File: config.mk
export PLATFORM = asap7
export DESIGN_NAME = audio_pwm_sink
export DESIGN_NICKNAME = d
export VERILOG_FILES = /design/src/rtl/audio_pkg.sv /design/src/rtl/audio_pwm_modulator.sv /design/src/rtl/audio_pwm_sink.sv
export SDC_FILE = /design/constraint.sdc
export NUM_CORES = 1
export LEC_CHECK = 0
export BUFFER_PORTS_ARGS = -buffer_cell BUFx2_ASAP7_75t_R
export CORE_ASPECT_RATIO = 2
export CORE_UTILIZATION = 55
export CORNER = TC
export DETAILED_ROUTE_END_ITERATION = 6
export PLACE_DENSITY = 0.75
export SYNTH_ARGS = -nofsm -noshare
export SYNTH_HDL_FRONTEND = slang
export SYNTH_HIERARCHICAL = 1
export SYNTH_MINIMUM_KEEP_SIZE = 0
export SYNTH_SLANG_ARGS = --single-unit
File: constraint.sdc
# times in ps, capacitances in fF
create_clock -name CLK -period 700 [get_ports CLK]
set_clock_uncertainty 20 [all_clocks]
set_input_delay 70 -clock CLK [delete_from_list [all_inputs] [get_ports CLK]]
set_output_delay 70 -clock CLK [all_outputs]
set_load 2 [all_outputs]
File: src/rtl/audio_pkg.sv
// Shared audio definitions for the PWM sink and the BRAM players that feed it.
//   audio_sample_t  : 8-bit unsigned sample, AUDIO_MIDSCALE is silence
//   pwm_state_t     : soft start/stop sequencer states
//   step_toward     : moves a level one code toward a target (ramp helper)
package audio_pkg;

  typedef logic [7:0] audio_sample_t;

  localparam audio_sample_t AUDIO_MIDSCALE = 8'h80;

  typedef enum logic [1:0] {
    OFF       = 2'd0,
    RAMP_UP   = 2'd1,
    PLAY      = 2'd2,
    RAMP_DOWN = 2'd3
  } pwm_state_t;

  function automatic audio_sample_t step_toward(input audio_sample_t cur,
                                                input audio_sample_t tgt);
    audio_sample_t res;
    res = cur;
    if (cur < tgt) begin
      res = cur + 8'd1;
    end else if (cur > tgt) begin
      res = cur - 8'd1;
    end
    return res;
  endfunction

endpackage

File: src/rtl/audio_pwm_modulator.sv
// Single-bit PWM carrier generator.
// Ports:
//   CLK, RESET_N : clock, asynchronous active-low reset
//   duty_next    : duty to adopt at the next period boundary
//   clear        : forces the duty register and carrier low
//   pwm_out      : registered carrier, high while counter < duty
//   period_end   : high on the last cycle of each 256-cycle period
module audio_pwm_modulator
  import audio_pkg::*;
(
  input  logic       CLK,
  input  logic       RESET_N,
  input  logic [7:0] duty_next,
  input  logic       clear,
  output logic       pwm_out,
  output logic       period_end
);

  logic [7:0]    cnt_q, cnt_d;
  audio_sample_t duty_q, duty_d;
  logic          pwm_q, pwm_d;

  assign period_end = (cnt_q == 8'hFF);

  always_comb begin
    cnt_d  = cnt_q + 8'd1;
    duty_d = duty_q;
    pwm_d  = (cnt_q < duty_q);
    // Duty only changes on the wrap so a period is never split.
    if (period_end) begin
      duty_d = duty_next;
    end
    if (clear) begin
      duty_d = '0;
      pwm_d  = 1'b0;
    end
  end

  always_ff @(posedge CLK or negedge RESET_N) begin
    if (!RESET_N) begin
      cnt_q  <= '0;
      duty_q <= '0;
      pwm_q  <= 1'b0;
    end else begin
      cnt_q  <= cnt_d;
      duty_q <= duty_d;
      pwm_q  <= pwm_d;
    end
  end

  assign pwm_out = pwm_q;

endmodule

File: src/rtl/audio_pwm_sink.sv
// Consumer of the 8-bit sample_tick audio stream: latches samples, drives the
// PWM carrier to the mono filter/amplifier, sequences the amplifier shutdown
// pin and substitutes midscale silence when the stream stalls.
// Optional feature macro: AUDIO_PWM_SOFT_RAMP_EN (soft start/stop ramps).
// Ports:
//   CLK, RESET_N     : clock, asynchronous active-low reset
//   enable           : 1 = play, 0 = silence and shut down
//   audio_sample_in  : unsigned sample, 0x80 = silence
//   sample_tick      : one-cycle strobe qualifying audio_sample_in
//   pwm_out          : registered PWM carrier
//   amp_sd_n         : amplifier enable (0 = shutdown)
//   underrun         : one-cycle pulse when the watchdog expires
//   playing          : high only in PLAY
module audio_pwm_sink
  import audio_pkg::*;
#(
  parameter int unsigned CLK_FREQ_HZ     = 100_000_000,
  parameter int unsigned SAMPLE_RATE_HZ  = 16_000,
  parameter int unsigned WATCHDOG_CYCLES = 2 * (CLK_FREQ_HZ / SAMPLE_RATE_HZ),
  parameter int unsigned RAMP_DIV        = 4
) (
  input  logic       CLK,
  input  logic       RESET_N,
  input  logic       enable,
  input  logic [7:0] audio_sample_in,
  input  logic       sample_tick,
  output logic       pwm_out,
  output logic       amp_sd_n,
  output logic       underrun,
  output logic       playing
);

  localparam int unsigned WD_W = $clog2(WATCHDOG_CYCLES);
  localparam logic [WD_W-1:0] WD_LAST = WD_W'(WATCHDOG_CYCLES - 1);

  if (WATCHDOG_CYCLES < 2) begin : g_bad_watchdog
    $error("WATCHDOG_CYCLES must be at least 2");
  end
  if (RAMP_DIV < 1) begin : g_bad_ramp_div
    $error("RAMP_DIV must be at least 1");
  end
  if (SAMPLE_RATE_HZ == 0) begin : g_bad_rate
    $error("SAMPLE_RATE_HZ must be non-zero");
  end

  pwm_state_t      state_q, state_d;
  audio_sample_t   sample_q, sample_d;
  logic [WD_W-1:0] wd_q, wd_d;
  logic            underrun_q, underrun_d;
  logic            amp_q, amp_d;
  logic            playing_q, playing_d;
  audio_sample_t   duty_next;
  logic            period_end;

  // Sample capture and underrun watchdog. A tick always wins over expiry.
  always_comb begin
    sample_d   = sample_q;
    wd_d       = wd_q;
    underrun_d = 1'b0;
    if (sample_tick) begin
      sample_d = audio_sample_in;
      wd_d     = '0;
    end else if (state_q != PLAY) begin
      wd_d = '0;
    end else if (wd_q == WD_LAST) begin
      sample_d   = AUDIO_MIDSCALE;
      wd_d       = '0;
      underrun_d = 1'b1;
    end else begin
      wd_d = wd_q + 1'b1;
    end
  end

`ifdef AUDIO_PWM_SOFT_RAMP_EN
  localparam int unsigned DIV_W = (RAMP_DIV > 1) ? $clog2(RAMP_DIV) : 1;
  localparam logic [DIV_W-1:0] DIV_LAST = DIV_W'(RAMP_DIV - 1);

  audio_sample_t  level_q, level_d;
  logic [DIV_W-1:0] div_q, div_d;
  // Copy of the duty currently being modulated; becomes the ramp-down start.
  audio_sample_t  duty_cur_q, duty_cur_d;
  logic           ramp_step;

  always_comb begin
    state_d    = state_q;
    level_d    = level_q;
    div_d      = div_q;
    duty_cur_d = duty_cur_q;
    ramp_step  = period_end && (div_q == DIV_LAST);
    if (period_end) begin
      duty_cur_d = duty_next;
      div_d      = (div_q == DIV_LAST) ? '0 : div_q + 1'b1;
    end
    unique case (state_q)
      OFF: begin
        if (enable) state_d = RAMP_UP;
      end
      RAMP_UP: begin
        if (!enable) begin
          state_d = RAMP_DOWN;
        end else if (level_q == AUDIO_MIDSCALE) begin
          state_d = PLAY;
          level_d = sample_q;
        end else if (ramp_step) begin
          // A reversed ramp may start above midscale and must walk down.
          level_d = step_toward(level_q, AUDIO_MIDSCALE);
        end
      end
      PLAY: begin
        if (!enable) begin
          state_d = RAMP_DOWN;
          level_d = duty_cur_q;
        end
      end
      RAMP_DOWN: begin
        if (enable) begin
          state_d = RAMP_UP;
        end else if (level_q == '0) begin
          state_d = OFF;
        end else if (ramp_step) begin
          level_d = level_q - 8'd1;
        end
      end
      default: state_d = OFF;
    endcase
    if (state_d != state_q) begin
      div_d = '0;
    end
  end

  always_comb begin
    unique case (state_q)
      PLAY:              duty_next = sample_q;
      RAMP_UP, RAMP_DOWN: duty_next = level_q;
      default:           duty_next = '0;
    endcase
  end

  always_ff @(posedge CLK or negedge RESET_N) begin
    if (!RESET_N) begin
      level_q    <= '0;
      div_q      <= '0;
      duty_cur_q <= '0;
    end else begin
      level_q    <= level_d;
      div_q      <= div_d;
      duty_cur_q <= duty_cur_d;
    end
  end
`else
  // Without ramps the carrier switches straight between silence and samples.
  logic unused_period_end;
  assign unused_period_end = period_end;

  always_comb begin
    state_d = state_q;
    unique case (state_q)
      OFF:     if (enable)  state_d = PLAY;
      PLAY:    if (!enable) state_d = OFF;
      default: state_d = OFF;
    endcase
  end

  assign duty_next = (state_q == PLAY) ? sample_q : '0;
`endif

  // Status outputs are decoded from the next state so they line up with it.
  always_comb begin
    amp_d     = (state_d != OFF);
    playing_d = (state_d == PLAY);
  end

  always_ff @(posedge CLK or negedge RESET_N) begin
    if (!RESET_N) begin
      state_q    <= OFF;
      sample_q   <= AUDIO_MIDSCALE;
      wd_q       <= '0;
      underrun_q <= 1'b0;
      amp_q      <= 1'b0;
      playing_q  <= 1'b0;
    end else begin
      state_q    <= state_d;
      sample_q   <= sample_d;
      wd_q       <= wd_d;
      underrun_q <= underrun_d;
      amp_q      <= amp_d;
      playing_q  <= playing_d;
    end
  end

  audio_pwm_modulator u_mod (
    .CLK        (CLK),
    .RESET_N    (RESET_N),
    .duty_next  (duty_next),
    .clear      (state_q == OFF),
    .pwm_out    (pwm_out),
    .period_end (period_end)
  );

  assign amp_sd_n = amp_q;
  assign underrun = underrun_q;
  assign playing  = playing_q;

endmodule

==> summary.md <==
| Metric | Value |
|---|---|
| Status | `complete, no violations` |
| Setup Crit Path Kind | `reg2out` |
| Worst skew pair latency | `54 ps` |
| # resized after CTS | `0` |
| Minimum clock period | `352 ps` |
| Detail Placement HPWL | `330 um` |
| Final clock period utilization by the worst path | `0.502` |
| Final WL | `441 um` |
| Least-Margin Pin Slew | `187 ps` |
| Area occupied by multi-input gates | `13.1 sq um` |
| M3 Routed Length | `245 um` |
| Pwr/cell area | `2560 nW/um^2` |
| Clock Tree Root | `BUFx2` |
| # H-tree levels | `2` |
| Hold_ws | `7.19 ps` |
| Area Overhead vs Synth | `16.7%` |
| FP Rows | `38` |
| Crit path cell chain | `INVx1 > BUFx2` |
| Die Y-Extent | `12.5 um` |
| Final hold violations | `0` |
| GRT Util Overall | `0.0664` |
| Vias per cell | `5.52` |
| Seq/Total Area, Yosys | `0.512` |
| Flip-flop and latch area | `15.5 sq um` |
| Synth Register Bits | `41` |
| Clock sinks | `41` |
| Hold Crit Start | `enable` |
| Hold Path End | `amp_sd_n` |
| FF-to-FF path depth | `3` |
| Max Cap Viol | `0` |
| CP Capture Type | `primary output` |
| First-pass iteration count of the detailed router | `2` |
| Leakage power | `23.4 nW` |
| Worst R2R End | `u_mod/duty_q[4]` |
| Data arrival, critical path | `262 ps` |
| RSZ-0062 raised after global routing | `false` |
| M4 WL post-DR | `27 um` |
| Post-Syn Area per Cell | `0.156 sq um` |
| Final setup vio count | `0` |
| Fin util | `0.666` |
| Detail Route Antenna Nets | `0` |
| Final Max Slew Viols | `0` |
| Iter 0 DRT Violations | `40` |
| Initial cell density of the core | `0.571` |
| Post-layout power | `0.0907 mW` |
| Fmax | `2840 MHz` |
| XOR/XNOR Fraction of Synth Area | `0.0528` |
| Synth warn | `33` |
| Worst path buffer plus inverter count | `2` |
| DRT M2 WL | `153 um` |
| Total gr overflow | `0` |
| NumNets Final | `261` |
| Number of buffers on the longest clock path | `2` |
| WL/cell | `1.35 um` |
| # fillers | `297` |
| Vias in the first global route | `1732` |
| Vias after detailed routing | `1800` |
| First-pass GRT wire length | `752 um` |
| CTS tree | `done` |
| Largest net degree at the start of global routing | `42` |
| CTS buffer count | `5` |
| Worst vdd ir | `1600 uV` |
| I/O pin count | `16` |
| Residual DRC | `0` |
| Reg2Reg Launch Point | `amp_sd_n` |
| Critical path's slowest cell | `DFFASRHQNx1` |
| Commonest cells after routing, fill and taps aside | `DFFASRHQNx1, TIEHIx1, NOR2x1, BUFx2, INVx1` |
| Slew Limit Headroom | `0.417` |
| Layout cell share with drive strength beyond 1 | `0.288` |
| R2R Setup Slk | `397 ps` |
| Ant. Diodes | `0` |
| Core ar. | `53.2 sq um` |
| Complex-gate fraction of the synthesized area | `0.127` |
| Delay-heaviest family, CP | `flip-flops` |
| Worst Hold Depth | `2` |
| Post-CTS Setup Inserts | `0` |
| Startpoint Class | `flip-flop` |
| Largest family of logic cells by synthesized area | `simple AND/OR/NAND/NOR gates` |
| Worst hold path type | `in2reg` |
| I/O Buffers | `15` |
| CP max FO | `19` |
| Final Wtd Congestion | `0.502` |
| Clock-pin slew on the worst setup and hold paths | `35 ps` |
| Crit path required time | `610 ps` |
| Synth unique cells | `33` |
| Total Neg Setup Slack | `0 ps` |
| Adder-Cell Fraction of Synth Area | `0.00432` |
| Synth Cell Area | `30.4 sq um` |
| Post-synthesis simple-gate area fraction | `0.247` |
| Chip width | `7.25 um` |
| Cells after synthesis | `195` |
| Die area | `90.7 sq um` |
| Slowest stage delay, CP | `142 ps` |
==> flip-flops by register name (all words and copies together) (netlist names) <==
register       flops
amp_sd_n           1
u_mod/cnt_q        8
wd_q              14
sample_q           8
u_mod/pwm_out      1
u_mod/duty_q       8
underrun           1
==> logic make-up (layout without fill, tap and decap cells) <==
kind of cell	Yosys count	after routing
fa+ha+maj	1	1
flops	41	41
simple gates	82	82
xor+xnor	10	10
buf+inv	28	44
compound gates	31	31
other cells	2	41
==> cell usage after synthesis, drive strengths merged <==
cell,number,share of area
DFFASRHQN,41,0.51
NOR2,22,0.063
INV,20,0.031
AND3,16,0.046
NAND2,11,0.032
OR3,11,0.032
AO22,8,0.038
BUF,8,0.023
AND2,7,0.020
AO21,7,0.023
XOR2,7,0.037
OR2,6,0.021
OR4,6,0.020
OA211,5,0.019
OAI21,5,0.019
OR5,3,0.012
XNOR2,3,0.016
AO221,2,0.010
AOI22,2,0.0096
TIEHI,2,0.0029
MAJ,1,0.0043
OA21,1,0.0034
OA22,1,0.0048
==> per-layer routing <==
layer  track usage  vias up  part of all wire
M7               0        -                 0
M6               0        0                 0
M5          0.0307        0             0.034
M4          0.0264       15             0.061
M3           0.142       59              0.56
M2           0.125     1005              0.35
M1               -      721                 -
==> metrics by stage <==
step                instances  cell area (sq um)  setup WS, ps
floorplan                 234               32.1           418
global placement          317               34.7           407
detailed placement        317               34.7           403
CTS                       326               35.4           347
global route              326               35.4           335
finish                    326               35.4           348
==> how the worst max path moves through the flow <==
| stage | cells past startpoint | to | start | slack [ps] |
|---|---|---|---|---|
| finish | 2 | playing | amp_sd_n | 348 |
| floorplan | 4 | sample_q[7] | wd_q[0] | 418 |
| CTS | 2 | playing | amp_sd_n | 347 |
| global placement | 4 | sample_q[7] | wd_q[0] | 407 |
| global route | 2 | amp_sd_n | amp_sd_n | 335 |
| detailed placement | 3 | u_mod/duty_q[1] | amp_sd_n | 403 |
==> final cells by class <==
type,instances,area share
flip-flops and latches,41,0.439
multi-input cells,124,0.369
well taps,76,0.0625
tie cells,41,0.0506
repair buffers,16,0.0329
inverters,20,0.0267
clock buffers,7,0.0173
clock inverters,1,0.00206
==> where the power goes <==
part | total [mW] | leakage (nW) | internal, mW | switching [mW]
Combinational | 0.00879 | 16.4 | 0.00335 | 0.00542
Clock | 0.0356 | 0.725 | 0.0140 | 0.0216
Sequential | 0.0463 | 6.31 | 0.0443 | 0.00200
Total | 0.0907 | 23.4 | 0.0617 | 0.0290
==> what timing repair did <==
item                       in CTS  in global routing
setup endpoints to repair       0                  0
hold buffers                    1                  0
hold endpoints to repair        1                  0
(Power assumes the default switching activity.)
